The PDK used here is IHP SG13G2 with a modified .lib file: the timing, capacitance and power values were changed, while the .lef, .gds and wire RC files are unchanged. All results below are for the modified .lib, and differ from what the original PDK gives.

`config.mk`:
```
export PLATFORM = ihp-sg13g2
export DESIGN_NAME = pwm_generator
export DESIGN_NICKNAME = d
export VERILOG_FILES = /design/src/rtl/pwm_pkg.sv /design/src/rtl/pwm_core.sv /design/src/rtl/pwm_generator.sv
export SDC_FILE = /design/constraint.sdc
export NUM_CORES = 1
export LEC_CHECK = 0
export BUFFER_PORTS_ARGS = -buffer_cell sg13g2_buf_2
export CAP_MARGIN = 0
export CORE_ASPECT_RATIO = 2
export CORE_MARGIN = 18
export CORE_UTILIZATION = 25
export DETAILED_ROUTE_END_ITERATION = 10
export LIB_FILES = /design/modified/sg13g2_stdcell_typ_1p20V_25C.lib
export PLACE_DENSITY = 0.37
export SYNTH_ARGS = -nofsm -noshare
export SYNTH_HDL_FRONTEND = slang
export SYNTH_SLANG_ARGS = --single-unit
```
`constraint.sdc`:
```
create_clock -name clk -period 2.45 [get_ports clk]
set_input_delay 0.49 -clock clk [delete_from_list [all_inputs] [get_ports clk]]
set_output_delay 0.49 -clock clk [all_outputs]
set_load 0.01 [all_outputs]
```
`src/rtl/pwm_pkg.sv`:
```
// Shared constants and types for the pwm_generator tile.
package pwm_pkg;

  localparam int unsigned CNT_W = 12;

  // Bit positions within the Tiny Tapeout pin buses.
  localparam int unsigned SEL_BIT  = 6;
  localparam int unsigned WREN_BIT = 7;
  localparam int unsigned PWM_BIT  = 0;
  localparam int unsigned PWMN_BIT = 1;
  localparam int unsigned CYC_BIT  = 2;

  typedef enum logic {
    SEL_DUTY   = 1'b0,
    SEL_PERIOD = 1'b1
  } reg_sel_e;

endpackage

```
`src/rtl/pwm_core.sv`:
```
// Free-running period counter with registered duty compare and cycle-start pulse.
module pwm_core
  import pwm_pkg::*;
(
  input  logic             clk,
  input  logic             rst_n,
  input  logic [CNT_W-1:0] duty,
  input  logic [CNT_W-1:0] period,
  output logic             pwm,
  output logic             cyc_start,
  output logic             wrap
);

  logic [CNT_W-1:0] cnt_q, cnt_d;
  logic [CNT_W-1:0] period_m1;
  logic             pwm_q, pwm_d;
  logic             cyc_q, cyc_d;
  logic             running;

  assign running   = (period != '0);
  assign period_m1 = period - CNT_W'(1);
  // >= rather than == so a shrinking period wraps at once instead of overrunning.
  assign wrap      = running && (cnt_q >= period_m1);

  always_comb begin
    cnt_d = cnt_q;
    pwm_d = 1'b0;
    cyc_d = 1'b0;
    if (!running) begin
      cnt_d = '0;
    end else begin
      cnt_d = wrap ? '0 : cnt_q + CNT_W'(1);
      pwm_d = (cnt_q < duty);
      cyc_d = (cnt_q == '0);
    end
  end

  always_ff @(posedge clk or negedge rst_n) begin
    if (!rst_n) begin
      cnt_q <= '0;
      pwm_q <= 1'b0;
      cyc_q <= 1'b0;
    end else begin
      cnt_q <= cnt_d;
      pwm_q <= pwm_d;
      cyc_q <= cyc_d;
    end
  end

  assign pwm       = pwm_q;
  assign cyc_start = cyc_q;

endmodule

```
`src/rtl/pwm_generator.sv`:
```
// Tiny Tapeout 12-bit PWM tile: register file, pin mapping and pwm_core.
// Define PWM_SHADOW_UPDATE_EN to defer duty/period writes to the period boundary.
module pwm_generator
  import pwm_pkg::*;
(
  input  logic       clk,
  input  logic       rst_n,
  input  logic       ena,
  input  logic [7:0] ui_in,
  input  logic [7:0] uio_in,
  output logic [7:0] uo_out,
  output logic [7:0] uio_out,
  output logic [7:0] uio_oe
);

  logic [CNT_W-1:0] data;
  reg_sel_e         sel;
  logic             wr_en;
  logic             wr_duty;
  logic             wr_period;
  logic [CNT_W-1:0] duty_q;
  logic [CNT_W-1:0] period_q;
  logic             pwm;
  logic             cyc_start;
  logic             wrap;
  logic             unused_bits;

  assign data      = {uio_in[3:0], ui_in};
  assign sel       = reg_sel_e'(uio_in[SEL_BIT]);
  assign wr_en     = uio_in[WREN_BIT];
  assign wr_duty   = wr_en && (sel == SEL_DUTY);
  assign wr_period = wr_en && (sel == SEL_PERIOD);

`ifdef PWM_SHADOW_UPDATE_EN
  logic [CNT_W-1:0] shadow_duty_q;
  logic [CNT_W-1:0] shadow_period_q;
  logic             load;

  // An idle counter (P==0) has no boundary to wait for, so it follows the shadows directly.
  assign load = wrap || (period_q == '0);

  always_ff @(posedge clk or negedge rst_n) begin
    if (!rst_n) begin
      shadow_duty_q   <= '0;
      shadow_period_q <= '0;
      duty_q          <= '0;
      period_q        <= '0;
    end else begin
      if (wr_duty)   shadow_duty_q   <= data;
      if (wr_period) shadow_period_q <= data;
      if (load) begin
        duty_q   <= shadow_duty_q;
        period_q <= shadow_period_q;
      end
    end
  end

  assign unused_bits = ^{ena, uio_in[5:4]};
`else
  always_ff @(posedge clk or negedge rst_n) begin
    if (!rst_n) begin
      duty_q   <= '0;
      period_q <= '0;
    end else begin
      if (wr_duty)   duty_q   <= data;
      if (wr_period) period_q <= data;
    end
  end

  assign unused_bits = ^{ena, uio_in[5:4], wrap};
`endif

  pwm_core u_core (
    .clk       (clk),
    .rst_n     (rst_n),
    .duty      (duty_q),
    .period    (period_q),
    .pwm       (pwm),
    .cyc_start (cyc_start),
    .wrap      (wrap)
  );

  always_comb begin
    uo_out           = '0;
    uo_out[PWM_BIT]  = pwm;
    uo_out[PWMN_BIT] = ~pwm;
    uo_out[CYC_BIT]  = cyc_start;
  end

  assign uio_out = '0;
  assign uio_oe  = '0;

endmodule

```
`ihp-sg13g2_excerpts/config.mk`:
```
# From ihp-sg13g2/config.mk (excerpt)
# The design's config.mk overrides what is set with ?=.
export DONT_USE_CELLS += \
sg13g2_lgcp_1 \
sg13g2_sighold \
sg13g2_slgcp_1 \
sg13g2_dfrbp_2
export MIN_ROUTING_LAYER    ?= Metal2
export MAX_ROUTING_LAYER    ?= Metal5
```
`ihp-sg13g2_excerpts/tech.lef`:
```
# From ihp-sg13g2/lef/sg13g2_tech.lef (excerpt)
LAYER Metal1
  TYPE ROUTING ;
  DIRECTION HORIZONTAL ;
  PITCH 0.42 ;
  WIDTH 0.16 ;
END Metal1
LAYER Metal2
  TYPE ROUTING ;
  DIRECTION VERTICAL ;
  PITCH 0.48 ;
  WIDTH 0.20 ;
END Metal2
LAYER Metal3
  TYPE ROUTING ;
  DIRECTION HORIZONTAL ;
  PITCH 0.42 ;
  WIDTH 0.20 ;
END Metal3
LAYER Metal4
  TYPE ROUTING ;
  DIRECTION VERTICAL ;
  PITCH 0.48 ;
  WIDTH 0.20 ;
END Metal4
LAYER Metal5
  TYPE ROUTING ;
  DIRECTION HORIZONTAL ;
  PITCH 0.42 ;
  WIDTH 0.20 ;
END Metal5
# From ihp-sg13g2/lef/sg13g2_stdcell.lef (excerpt)
SITE CoreSite
  CLASS CORE ;
  SIZE 0.48 BY 3.78 ;
END CoreSite
```
`ihp-sg13g2_excerpts/setRC.tcl`:
```
# From ihp-sg13g2/setRC.tcl (excerpt)
# kohm/um and pF/um, for estimates until the routed wires are extracted.
set_layer_rc -layer Metal2 -resistance 2.53519E-03 -capacitance 1.69121E-04
set_layer_rc -layer Metal3 -resistance 1.54329E-03 -capacitance 1.82832E-04
set_layer_rc -layer Metal4 -resistance 6.31424E-04 -capacitance 1.66454E-04
set_layer_rc -layer Metal5 -resistance 6.84051E-04 -capacitance 8.57431E-05
set_wire_rc -signal -resistance 2.07259E-03 -capacitance 1.73072E-04
set_wire_rc -clock -resistance 2.48603E-03 -capacitance 1.44812E-04
```
`ihp-sg13g2_excerpts/modified/cells.lib`:
```
/* modified .lib (not the original values) */
/* Excerpt of the modified library that the flow read. Cells: for some kinds of gate, the type with
   the most instances after synthesis (run 1). It also covers part of the worst setup path after
   layout (run 1). Delay tables are given for some arcs of that path, cut to the rows and columns
   near its slews and loads. Where several tables fit an arc's edges, the slowest sets its delay;
   tables that set no delay on this path are left out. Further tables are examples, with their first
   few index points only. Everything else is left out. */
/* /design/modified/sg13g2_stdcell_typ_1p20V_25C.lib (modified) */
library (sg13g2_stdcell_typ_1p20V_25C) {
  delay_model : table_lookup;
  capacitive_load_unit (1,pf);
  leakage_power_unit : "1pW";
  time_unit : "1ns";
  voltage_unit : "1V";
  nom_voltage : 1.2;
  power_lut_template (POWER_7x7ds1) {
    variable_1 : input_transition_time;
    variable_2 : total_output_net_capacitance;
  }
  lu_table_template (TIMING_DELAY_7x7ds1) {
    variable_1 : input_net_transition;
    variable_2 : total_output_net_capacitance;
  }
  power_lut_template (passive_POWER_7x1ds1) {
    variable_1 : input_transition_time;
  }
  cell (sg13g2_a21oi_1) {
    area : 9.072;
    cell_leakage_power : 226.664;
    pin (Y) {
      direction : "output";
      function : "!((A1*A2)+B1)";
      timing () {
        related_pin : "A2";
        timing_sense : negative_unate;
        timing_type : combinational;
        cell_fall (TIMING_DELAY_7x7ds1) {
          index_1 ("0.0966, 0.174");
          index_2 ("0.001, 0.0234, 0.039");
          values ( \
            "0.0797777, 0.193141, 0.264136", \
            "0.100601, 0.228715, 0.302568" \
          );
        }
      }
    }
    pin (A1) {
      direction : "input";
      capacitance : 0.00328517;
    }
    pin (A2) {
      direction : "input";
      capacitance : 0.00332394;
    }
    pin (B1) {
      direction : "input";
      capacitance : 0.00313734;
    }
  }
  cell (sg13g2_a221oi_1) {
    area : 14.5152;
    pin (Y) {
      direction : "output";
      function : "!((A1*A2)+(B1*B2)+C1)";
      timing () {
        related_pin : "B1";
        timing_sense : negative_unate;
        timing_type : combinational;
        when : "(A1 * !A2 * B2 * !C1)";
        cell_fall (TIMING_DELAY_7x7ds1) {
          index_1 ("0.0186, 0.0966, 0.174");
          index_2 ("0.001, 0.0234");
          values ( \
            "0.0502686, 0.154597", \
            "0.0849587, 0.201154", \
            "0.107041, 0.242242" \
          );
        }
      }
    }
    pin (A1) {
      direction : "input";
      capacitance : 0.00323354;
    }
    pin (A2) {
      direction : "input";
      capacitance : 0.00327269;
    }
    pin (B1) {
      direction : "input";
      capacitance : 0.00318774;
    }
    pin (B2) {
      direction : "input";
      capacitance : 0.00329244;
    }
    pin (C1) {
      direction : "input";
      capacitance : 0.00311293;
    }
  }
  cell (sg13g2_and3_1) {
    area : 12.7008;
    cell_leakage_power : 258.125;
    pin (X) {
      direction : "output";
      function : "(A*B*C)";
      timing () {
        related_pin : "A";
        timing_sense : positive_unate;
        timing_type : combinational;
        cell_rise (TIMING_DELAY_7x7ds1) {
          index_1 ("0.0186, 0.0966");
          index_2 ("0.001, 0.0234");
          values ( \
            "0.115073, 0.21185", \
            "0.155776, 0.253207" \
          );
        }
      }
    }
    pin (A) {
      direction : "input";
      capacitance : 0.00253572;
    }
    pin (B) {
      direction : "input";
      capacitance : 0.00251441;
    }
    pin (C) {
      direction : "input";
      capacitance : 0.00252248;
    }
  }
  cell (sg13g2_buf_1) {
    area : 7.2576;
    cell_leakage_power : 158.856;
    pin (X) {
      direction : "output";
      function : "A";
      timing () {
        related_pin : "A";
        timing_sense : positive_unate;
        timing_type : combinational;
        cell_rise (TIMING_DELAY_7x7ds1) {
          index_1 ("0.0966, 0.174, 0.3294, 0.6408");
          index_2 ("0.0234, 0.039, 0.0648");
          values ( \
            "0.226827, 0.29317, 0.402329", \
            "0.259584, 0.325801, 0.435144", \
            "0.30811, 0.374203, 0.483051", \
            "0.378492, 0.444018, 0.552728" \
          );
        }
      }
      internal_power () {
        related_pin : "A";
        rise_power (POWER_7x7ds1) {
          index_1 ("0.0186, 0.0966, 0.174");
          index_2 ("0.001, 0.0234, 0.039");
          values ( \
            "0.00308579, 0.00330719, 0.0033015", \
            "0.00293925, 0.00312072, 0.00316219", \
            "0.00295976, 0.00309289, 0.00309754" \
          );
        }
      }
    }
    pin (A) {
      direction : "input";
      capacitance : 0.0024671;
    }
  }
  cell (sg13g2_dfrbpq_1) {
    area : 48.9888;
    cell_leakage_power : 1363.08;
    pin (Q) {
      direction : "output";
      function : "IQ";
      timing () {
        related_pin : "CLK";
        timing_sense : non_unate;
        timing_type : rising_edge;
        cell_fall (TIMING_DELAY_7x7ds1) {
          index_1 ("0.0186, 0.0966");
          index_2 ("0.0234, 0.039, 0.0648");
          values ( \
            "0.198662, 0.231544, 0.285816", \
            "0.23451, 0.267523, 0.321766" \
          );
        }
      }
    }
    pin (CLK) {
      direction : "input";
      capacitance : 0.00329592;
      internal_power () {
        rise_power (passive_POWER_7x1ds1) {
          index_1 ("0.0186, 0.0966");
          values ( \
            "0.00740136, 0.00714254" \
          );
        }
      }
    }
    pin (D) {
      direction : "input";
      capacitance : 0.00168935;
    }
    pin (RESET_B) {
      direction : "input";
      capacitance : 0.00605313;
    }
    ff (IQ,IQN) {
      clear : "RESET_B'";
      clocked_on : "CLK";
      next_state : "D";
    }
  }
  cell (sg13g2_inv_1) {
    area : 5.4432;
    cell_leakage_power : 91.3546;
    pin (Y) {
      direction : "output";
      function : "!(A)";
      timing () {
        related_pin : "A";
        timing_sense : negative_unate;
        timing_type : combinational;
        cell_rise (TIMING_DELAY_7x7ds1) {
          index_1 ("0.0186, 0.0966, 0.174");
          index_2 ("0.001, 0.0234, 0.039");
          values ( \
            "0.0197421, 0.081501, 0.123012", \
            "0.0382401, 0.122284, 0.165448", \
            "0.0474809, 0.154589, 0.202788" \
          );
        }
      }
    }
    pin (A) {
      direction : "input";
      capacitance : 0.00384238;
    }
  }
  cell (sg13g2_mux2_1) {
    area : 18.144;
    cell_leakage_power : 608.457;
    pin (X) {
      direction : "output";
      function : "(!S*A0)+(S*A1)";
      timing () {
        related_pin : "A0";
        timing_sense : positive_unate;
        timing_type : combinational;
        cell_rise (TIMING_DELAY_7x7ds1) {
          index_1 ("0.0186, 0.0966");
          index_2 ("0.001, 0.0234");
          values ( \
            "0.0925374, 0.175255", \
            "0.134134, 0.217242" \
          );
        }
      }
      internal_power () {
        related_pin : "S";
        rise_power (POWER_7x7ds1) {
          index_1 ("0.0186, 0.0966, 0.174");
          index_2 ("0.001, 0.0234, 0.039");
          values ( \
            "0.00481069, 0.00501241, 0.00502698", \
            "0.00476228, 0.00495377, 0.00498472", \
            "0.00474574, 0.00489971, 0.00493235" \
          );
        }
      }
    }
    pin (A0) {
      direction : "input";
      capacitance : 0.00294738;
    }
    pin (A1) {
      direction : "input";
      capacitance : 0.00305769;
    }
    pin (S) {
      direction : "input";
      capacitance : 0.00535333;
    }
  }
  cell (sg13g2_nand2_1) {
    area : 7.2576;
    cell_leakage_power : 167.366;
    pin (Y) {
      direction : "output";
      function : "!(A*B)";
      timing () {
        related_pin : "A";
        timing_sense : negative_unate;
        timing_type : combinational;
        cell_rise (TIMING_DELAY_7x7ds1) {
          index_1 ("0.0186, 0.0966");
          index_2 ("0.001, 0.0234, 0.039");
          values ( \
            "0.0302149, 0.115524, 0.173028", \
            "0.0581284, 0.172252, 0.231807" \
          );
        }
      }
    }
    pin (A) {
      direction : "input";
      capacitance : 0.00395372;
    }
    pin (B) {
      direction : "input";
      capacitance : 0.00408002;
    }
  }
  cell (sg13g2_nor2_1) {
    area : 7.2576;
    cell_leakage_power : 221.406;
    pin (Y) {
      direction : "output";
      function : "!(A+B)";
    }
    pin (A) {
      direction : "input";
      capacitance : 0.00364882;
    }
    pin (B) {
      direction : "input";
      capacitance : 0.00350287;
    }
  }
  cell (sg13g2_nor4_2) {
    area : 21.7728;
    pin (Y) {
      direction : "output";
      function : "!(A+B+C+D)";
      timing () {
        related_pin : "B";
        timing_sense : negative_unate;
        timing_type : combinational;
        cell_rise (TIMING_DELAY_7x7ds1) {
          index_1 ("0.0966, 0.174");
          index_2 ("0.001, 0.0468, 0.078");
          values ( \
            "0.110688, 0.342643, 0.497944", \
            "0.124559, 0.360479, 0.516109" \
          );
        }
      }
    }
    pin (A) {
      direction : "input";
      capacitance : 0.00691066;
    }
    pin (B) {
      direction : "input";
      capacitance : 0.00686059;
    }
    pin (C) {
      direction : "input";
      capacitance : 0.00680647;
    }
    pin (D) {
      direction : "input";
      capacitance : 0.00664076;
    }
  }
  cell (sg13g2_o21ai_1) {
    area : 9.072;
    cell_leakage_power : 216.554;
    pin (Y) {
      direction : "output";
      function : "!((A1+A2)*B1)";
      timing () {
        related_pin : "A1";
        timing_sense : negative_unate;
        timing_type : combinational;
        cell_rise (TIMING_DELAY_7x7ds1) {
          index_1 ("0.0186, 0.0966, 0.174");
          index_2 ("0.001, 0.0234");
          values ( \
            "0.106278, 0.355567", \
            "0.151604, 0.407091", \
            "0.181076, 0.451186" \
          );
        }
      }
    }
    pin (A1) {
      direction : "input";
      capacitance : 0.00343898;
    }
    pin (A2) {
      direction : "input";
      capacitance : 0.00340741;
    }
    pin (B1) {
      direction : "input";
      capacitance : 0.00327382;
    }
  }
  cell (sg13g2_or4_1) {
    area : 14.5152;
    cell_leakage_power : 170.029;
    pin (X) {
      direction : "output";
      function : "(A+B+C+D)";
      timing () {
        related_pin : "A";
        timing_sense : positive_unate;
        timing_type : combinational;
        cell_rise (TIMING_DELAY_7x7ds1) {
          index_1 ("0.0186, 0.0966");
          index_2 ("0.001, 0.0234");
          values ( \
            "0.0736295, 0.149538", \
            "0.120587, 0.196329" \
          );
        }
      }
    }
    pin (A) {
      direction : "input";
      capacitance : 0.00346772;
    }
    pin (B) {
      direction : "input";
      capacitance : 0.00334618;
    }
    pin (C) {
      direction : "input";
      capacitance : 0.00330228;
    }
    pin (D) {
      direction : "input";
      capacitance : 0.00319227;
    }
  }
  cell (sg13g2_tielo) {
    area : 7.2576;
    cell_leakage_power : 80.9872;
    pin (L_LO) {
      direction : "output";
      function : "0";
    }
  }
  cell (sg13g2_xnor2_1) {
    area : 14.5152;
    cell_leakage_power : 428.487;
    pin (Y) {
      direction : "output";
      function : "!(A^B)";
      timing () {
        related_pin : "A";
        timing_sense : non_unate;
        timing_type : combinational;
        cell_rise (TIMING_DELAY_7x7ds1) {
          index_1 ("0.0186, 0.0966");
          index_2 ("0.001, 0.0234");
          values ( \
            "0.0679951, 0.233019", \
            "0.102422, 0.273229" \
          );
        }
      }
    }
    pin (A) {
      direction : "input";
      capacitance : 0.00607153;
    }
    pin (B) {
      direction : "input";
      capacitance : 0.00549537;
    }
  }
}
```
Results with the modified .lib:
* The excerpt's cells in the synthesized netlist (run 1) *
instances and area
  cell              count  area (um^2)
  dfrbpq_1          38     1,861.6
  buf_1             31     225.0
  mux2_1            21     381.0
  a21oi_1           20     181.4
  o21ai_1           17     154.2
  nand2_1           17     123.4
  inv_1             17     92.5
  xnor2_1           13     188.7
  nor2_1            12     87.1
  a221oi_1          9      130.6
  and3_1            4      50.8
  or4_1             2      29.0
  nor4_2            1      21.8
  tielo             1      7.3
  other types (17)  90     988.7
  total             293    4,523.1

* Worst setup path after layout (run 1), arc by arc *
With extracted wires. A load is pins plus wire; the timer also models wire resistance, so a delay can differ from the table's value at that load.

start of the path
  path type = reg-to-reg
  clock arrival at the launching flip-flop = 0.2926 ns

arc by arc
  cell      arc     edge in and out  wire delay to the input (ns)  input transition (ns)  load (pF)  arc delay (ns)  output arrival (ns)
  dfrbpq_1  CLK->Q  rise->fall       0.0000                        0.0454                 0.0447     0.2552          0.5479
  nor4_2    B->Y    fall->rise       0.0010                        0.1347                 0.0301     0.2659          0.8147
  buf_1     A->X    rise->rise       0.0002                        0.2557                 0.0247     0.2904          1.1054
  a221oi_1  B1->Y   rise->fall       0.0002                        0.1642                 0.0046     0.1253          1.2309
  nor4_1    B->Y    fall->rise       0.0000                        0.0985                 0.0100     0.2046          1.4356
  nor2_1    A->Y    rise->fall       0.0001                        0.1857                 0.0045     0.0696          1.5053
  nor3_1    A->Y    fall->rise       0.0000                        0.0454                 0.0362     0.3330          1.8383
  buf_1     A->X    rise->rise       0.0008                        0.3965                 0.0236     0.3239          2.1629
  a21oi_1   A2->Y   rise->fall       0.0004                        0.1596                 0.0031     0.1087          2.2720

at the end point
  arrival = 2.2721 ns
  data required time = 2.6215 ns
  path slack = 0.3495 ns

Results with the modified .lib:
==> results of run 1 <==
## cell type report
cell class	count	area, sq um
fill	1256	13000
multi-input combinational	193	2150
sequential	38	1860
timing repair buffer	43	354
clock buffer	9	212
tie	21	152
inverter	17	92.5
clock inverter	2	10.9
## cell families (layout without fill, tap and decap cells)
kind of cell	count (synthesis)	after routing	synth area share, %
other	1	21	0.160
AND/OR/NAND/NOR	99	99	20.6
XOR/XNOR	17	17	5.46
buffers and inverters	61	71	11.1
multiplexers	22	22	8.87
AO/OA/AOI/OAI	55	55	12.7
flip-flops	38	38	41.2
## metal layers
layer	track usage [%]	routed length (microns)	up-vias	part of all wire [%]
Metal1	-	-	1070	-
Metal2	14.9	6340	928	64
Metal3	5.84	3390	24	34
Metal4	0	107	0	1.1
Metal5	0	0	-	0
## cells in the final DEF, fill, tap and decap left out
cell / Yosys / final
nand3_1: 14 / 14
buf_8: 3 / 9
mux2_1: 21 / 21
nor2_1: 12 / 12
buf_2: 6 / 19
buf_4: 4 / 1
mux2_2: 1 / 1
tielo: 1 / 21
or4_1: 2 / 2
nand4_1: 6 / 6
and4_1: 2 / 2
nor2b_1: 8 / 8
a22oi_1: 4 / 4
nor4_2: 1 / 1
inv_1: 17 / 19
a21o_1: 5 / 5
and3_1: 4 / 4
nand3b_1: 2 / 2
buf_1: 31 / 23
nand2_1: 17 / 17
nor4_1: 7 / 7
and2_1: 3 / 3
a221oi_1: 9 / 9
xnor2_1: 13 / 13
a21oi_1: 20 / 20
o21ai_1: 17 / 17
dfrbpq_1: 38 / 38
nand2b_1: 11 / 11
or4_2: 1 / 1
nor3_1: 9 / 9
xor2_1: 4 / 4
## path summary, 6_finish.rpt
| kind | end | slack, ns | depth (start not counted) |
|---|---|---|---|
| min in group asynchronous | u_core.cnt_q[8] | 0.54 | 1 |
| worst max register to register | u_core.cnt_q[0] | 0.35 | 8 |
| max in group asynchronous | u_core.cnt_q[5] | 1.38 | 2 |
| worst min register to register | duty_q[0] | 0.36 | 1 |
| worst max-delay path | u_core.cnt_q[0] | 0.35 | 8 |
| worst min-delay path | duty_q[0] | 0.36 | 1 |
## sequential cells by signal, indices dropped and copies added (netlist names)
| signal | cells |
|---|---|
| duty_q | 12 |
| u_core.cyc_start | 1 |
| period_q | 12 |
| u_core.pwm | 1 |
| u_core.cnt_q | 12 |
## power groups by stage
| stage | registers [mW] | clock network [mW] | logic, mW |
|---|---|---|---|
| 2_1_floorplan | 0.705 | 0 | 0.392 |
| 3_3_place_gp | 0.810 | 0 | 0.426 |
| 3_5_place_dp | 0.811 | 0 | 0.425 |
| 4_1_cts | 0.803 | 0.356 | 0.431 |
| 5_1_grt | 0.822 | 0.383 | 0.489 |
| 6_report | 0.799 | 0.343 | 0.427 |
## stage by stage
| stage | setup slack [ns] | instance area, sq um | utilization, % | std cells |
|---|---|---|---|---|
| floorplan | 0.732 | 4670 | - | 313 |
| global placement | 0.341 | 4610 | 25.8 | 312 |
| detailed placement | 0.362 | 4610 | 25.8 | 312 |
| CTS | 0.325 | 4840 | 27.1 | 323 |
| global route | 0.114 | 4840 | 27.1 | 323 |
| finish | 0.349 | 4840 | 27.1 | 323 |
==> run summary, run 1 <==
Status - finished clean
Worst min path class - register to register
Tot Pwr - 1.57 mW
Vias per cell - 6.26
Global route overflow - 0
DIE HEIGHT - 226 microns
HPWL after DPL - 7.87 mm
Die area - 29,700 sq um
CTS buffer count - 9
Synth Flop Type - dfrbpq_1
Initial DRC count - 79
RSZ-0062 raised after global routing - false
Worst setup SP type - register
Crit end category - register
Rel. slew slack - 82.4%
Worst EP required - 2.62 ns
Clock sinks - 38
CP max stage delay - 0.33 ns
Core Rows - 50
Comb power frac - 27.2%
WL/cell - 30.4 microns
I/O Buffers - 18
Clock power share - 21.8%
Endpoints failing setup - 0
Post-CTS Setup Repair Bufs - 0
Crit Reg-Reg Startpoint - period_q[3]
Crit-path most repeated cell - buf_1
Antenna violations before repair - 0
Avg Synthesized Cell Area - 15.4 sq um
Worst-path clk slew - 0.05 ns
Sw Pwr - 613 uW
Top area cells in the synthesized netlist - dfrbpq_1 41%, mux2_1 8.4%, buf_1 5.0%, xnor2_1 4.2%, a21oi_1 4.0%
CTS tree - done
Max-cap viol count - 0
Slowest stage cell, crit path - nor3_1
Cells after Synth - 293
#FFs+latches synth - 38
Synth cell types - 31
Crit Path Class - register to register
Hold slack - 0.356 ns
Maximum vdd drop - 3220 uV
Routed vias - 2,022
GRT Total Usage - 4.88%
Gp weighted congestion - 0.482
Clk_skew - 0.00531 ns
Seq/Total Area, Yosys - 41.2%
CP delay by family, top - simple AND/OR/NAND/NOR gates
Worst path cell trace - nor4_2 > buf_1 > a221oi_1 > nor4_1 > nor2_1 > nor3_1 > buf_1 > a21oi_1
I/O pin count - 43
Core box area - 17,900 sq um
PwrDens - 324 nW/um^2
Area Overhead vs Synth - 6.94%
Clock Path Buffers - 2
CP bufs+invs - 2
Max-fanout violation count - 0
Post-Route WL - 9.83 mm
Post-synth top area cell - dfrbpq_1
Most common cell in the netlist - dfrbpq_1
LEAKAGE - 1200 nW
Final #Nets - 342
Final period utilization - 85.7%
Drc violations - 0
Post-CTS Resized - 0
Antenna Nets Post-Route - 0
Post-route minimum period - 2.10 ns
First-pass GRT wire length - 15.2 mm
Tightest Pin Transition - 0.442 ns
Synth Warn # - 1
List of most frequent post-synthesis cells - 38 x dfrbpq_1, 31 x buf_1, 21 x mux2_1, 20 x a21oi_1
Synth top area share - 41.2%
Critical path origin - period_q[3]
Pre-antenna DRT Iters - 4
# Taps - 0
Initial core utilization - 25.3%
Worst skew pair latency - 0.30 ns
Cts hold-fix bufs - 0
Die X-Extent - 131 microns
Min-delay src - duty_q[0]
Clock root buffer - buf_8
Htree depth - 3
Reg power frac - 51.0%
Slew Limit Fails - 0
Pint - 954 uW
Fmax - 0.476 GHz
Antenna cells - 0
Synthesized cell area - 4520 sq um
Hold Violations, Final - 0
CP Max Fanout - 6
Sw frac - 39.1%
Setup_tns - 0 ns
Vias in the first global route - 2,160
Arr. time, crit path - 2.27 ns
Largest net degree at the start of global routing - 9
Share of cells above drive strength 1 - 9.91%
Note: power is estimated with default switching activity, not from simulation.
==> run 2, diff against run 1 <==
--- a/config.mk
+++ b/config.mk
@@ -5,14 +5,15 @@
 export SDC_FILE = /design/constraint.sdc
 export NUM_CORES = 1
 export LEC_CHECK = 0
-export BUFFER_PORTS_ARGS = -buffer_cell sg13g2_buf_2
 export CAP_MARGIN = 0
 export CORE_ASPECT_RATIO = 2
 export CORE_MARGIN = 18
 export CORE_UTILIZATION = 25
 export DETAILED_ROUTE_END_ITERATION = 10
+export DONT_BUFFER_PORTS = 1
+export HOLD_SLACK_MARGIN = 0.02
 export LIB_FILES = /design/modified/sg13g2_stdcell_typ_1p20V_25C.lib
-export PLACE_DENSITY = 0.37
+export PLACE_DENSITY = 0.34
 export SYNTH_ARGS = -nofsm -noshare
 export SYNTH_HDL_FRONTEND = slang
 export SYNTH_SLANG_ARGS = --single-unit
Results with the modified .lib:
==> run 2 against run 1 <==
Clock skew rose by 0.0012 ns. Non-clock buffer count fell by 25. Count of clock-buffer cells in the layout stayed put. Wire length grew 1.5%. Cell area is 4.5% lower. Critical path type unchanged. Critical endpoint unchanged. Largest cell class unchanged. Highest routed layer unchanged.
==> run summary, run 2 (synthesized netlist as in run 1, its figures left out) <==
CP bufs+invs - 1
Worst setup SP type - register
CTS buffer count - 9
I/O pin count - 43
Final period utilization - 84.2%
CP delay by family, top - simple AND/OR/NAND/NOR gates
Fmax - 0.485 GHz
WL/cell - 33.5 microns
LEAKAGE - 1220 nW
CP Max Fanout - 7
Die X-Extent - 131 microns
Vias in the first global route - 2,009
Maximum vdd drop - 2420 uV
Cts hold-fix bufs - 0
Global route overflow - 0
# Taps - 0
Worst min path class - input port to asynchronous set/reset pin
Metal3 WL post-DR - 3.54 mm
Crit Reg-Reg Endpoint - u_core.cnt_q[0]
Worst skew pair latency - 0.30 ns
Arr. time, crit path - 2.24 ns
RSZ-0062 raised after global routing - false
WL Metal2 - 6.19 mm
CTS tree - done
Largest net degree at the start of global routing - 39
Slowest stage cell, crit path - nand4_1
Antenna cells - 0
Crit Path Class - register to register
Max-fanout violation count - 0
Commonest non-fill, non-tap cell in the layout - dfrbpq_1
Antenna Nets Post-Route - 0
Filler instances - 1,259
Initial core utilization - 25.3%
Crit end category - register
Worst EP required - 2.63 ns
Crit Reg-Reg Startpoint - period_q[10]
Hold Violations, Final - 0
Metal4 Routed Length - 252 microns
Vias per cell - 6.40
Area Overhead vs Synth - 2.13%
Hold slack - 0.290 ns
Core Rows - 50
Antenna violations before repair - 0
Gp weighted congestion - 0.505
Clock Path Buffers - 2
Clk_skew - 0.00647 ns
Commonest non-fill, non-tap cells in the layout - 38 x dfrbpq_1, 21 x mux2_1, 21 x tielo
Initial DRC count - 81
Rel. slew slack - 83.7%
Clock sinks - 38
Share of cells above drive strength 1 - 5.03%
Final #Nets - 317
First-pass GRT wire length - 15.0 mm
Setup_tns - 0 ns
Worst path cell trace - xnor2_1 > mux2_1 > a221oi_1 > nand4_1 > buf_2 > nand3b_1 > a21oi_1
I/O Buffers - 0
Worst R2R Setup Slack - 0.39 ns
Status - finished clean
Clock root buffer - buf_8
Worst-path clk slew - 0.05 ns
Die area - 29,700 sq um
DIE HEIGHT - 226 microns
Reg2reg path depth - 7
Post-Route WL - 9.98 mm
CP max stage delay - 0.45 ns
Endpoints failing setup - 0
GRT Total Usage - 4.89%
Routed vias - 1,906
Post-route minimum period - 2.06 ns
HPWL after DPL - 7.67 mm
Htree depth - 3
Pre-antenna DRT Iters - 4
Tightest Pin Transition - 0.410 ns
Core box area - 17,900 sq um
Drc violations - 0
PwrDens - 339 nW/um^2
Max-cap viol count - 0
Post-CTS Resized - 0
Slew Limit Fails - 0
Largest regs - duty_q: 12 flops, period_q: 12 flops, u_core.cnt_q: 12 flops
Post-CTS Setup Repair Bufs - 0
## run 2: layout make-up
cell class | instances | area [sq um] | share of cell area [%]
timing repair buffer | 18 | 136 | 2.95
tie | 21 | 152 | 3.30
clock inverter | 2 | 10.9 | 0.236
clock buffer | 9 | 212 | 4.60
inverter | 17 | 92.5 | 2.00
sequential | 38 | 1860 | 40.3
multi-input combinational | 193 | 2150 | 46.6
## run 2: power breakdown
part / total (mW) / internal (mW) / switching [mW]
Clock: 0.351 / 0.147 / 0.203
Sequential: 0.795 / 0.658 / 0.137
Combinational: 0.418 / 0.146 / 0.272
Total: 1.56 / 0.951 / 0.613
## run 2: how the worst max path moves through the flow
stage                            start               end  slack, ns  depth (start not counted)
final                     period_q[10]   u_core.cnt_q[0]       0.39                          7
after global routing       period_q[3]   u_core.cnt_q[2]       0.12                          7
after CTS                  period_q[3]   u_core.cnt_q[0]       0.37                          7
after detailed placement   period_q[3]   u_core.cnt_q[0]       0.39                          7
after global placement     period_q[3]   u_core.cnt_q[0]       0.38                          7
after floorplan            period_q[2]  u_core.cnt_q[11]       0.73                          8
## run 2: through the flow
stage | power (mW) | setup WS (ns) | cell area (sq um) | std cells | util [%]
finish | 1.56 | 0.387 | 4620 | 298 | 25.8
global route | 1.69 | 0.118 | 4620 | 298 | 25.8
CTS | 1.59 | 0.367 | 4620 | 298 | 25.8
detailed placement | 1.22 | 0.386 | 4400 | 287 | 24.6
global placement | 1.22 | 0.381 | 4400 | 287 | 24.6
floorplan | 1.10 | 0.732 | 4670 | 313 | -
## run 2: metal layers
metal | GRT usage [%] | share of wire [%] | vias to the layer above
Metal1 | - | - | 1018
Metal2 | 14.8 | 62 | 859
Metal3 | 5.96 | 35 | 29
Metal4 | 0.0479 | 2.5 | 0
Metal5 | 0 | 0 | -
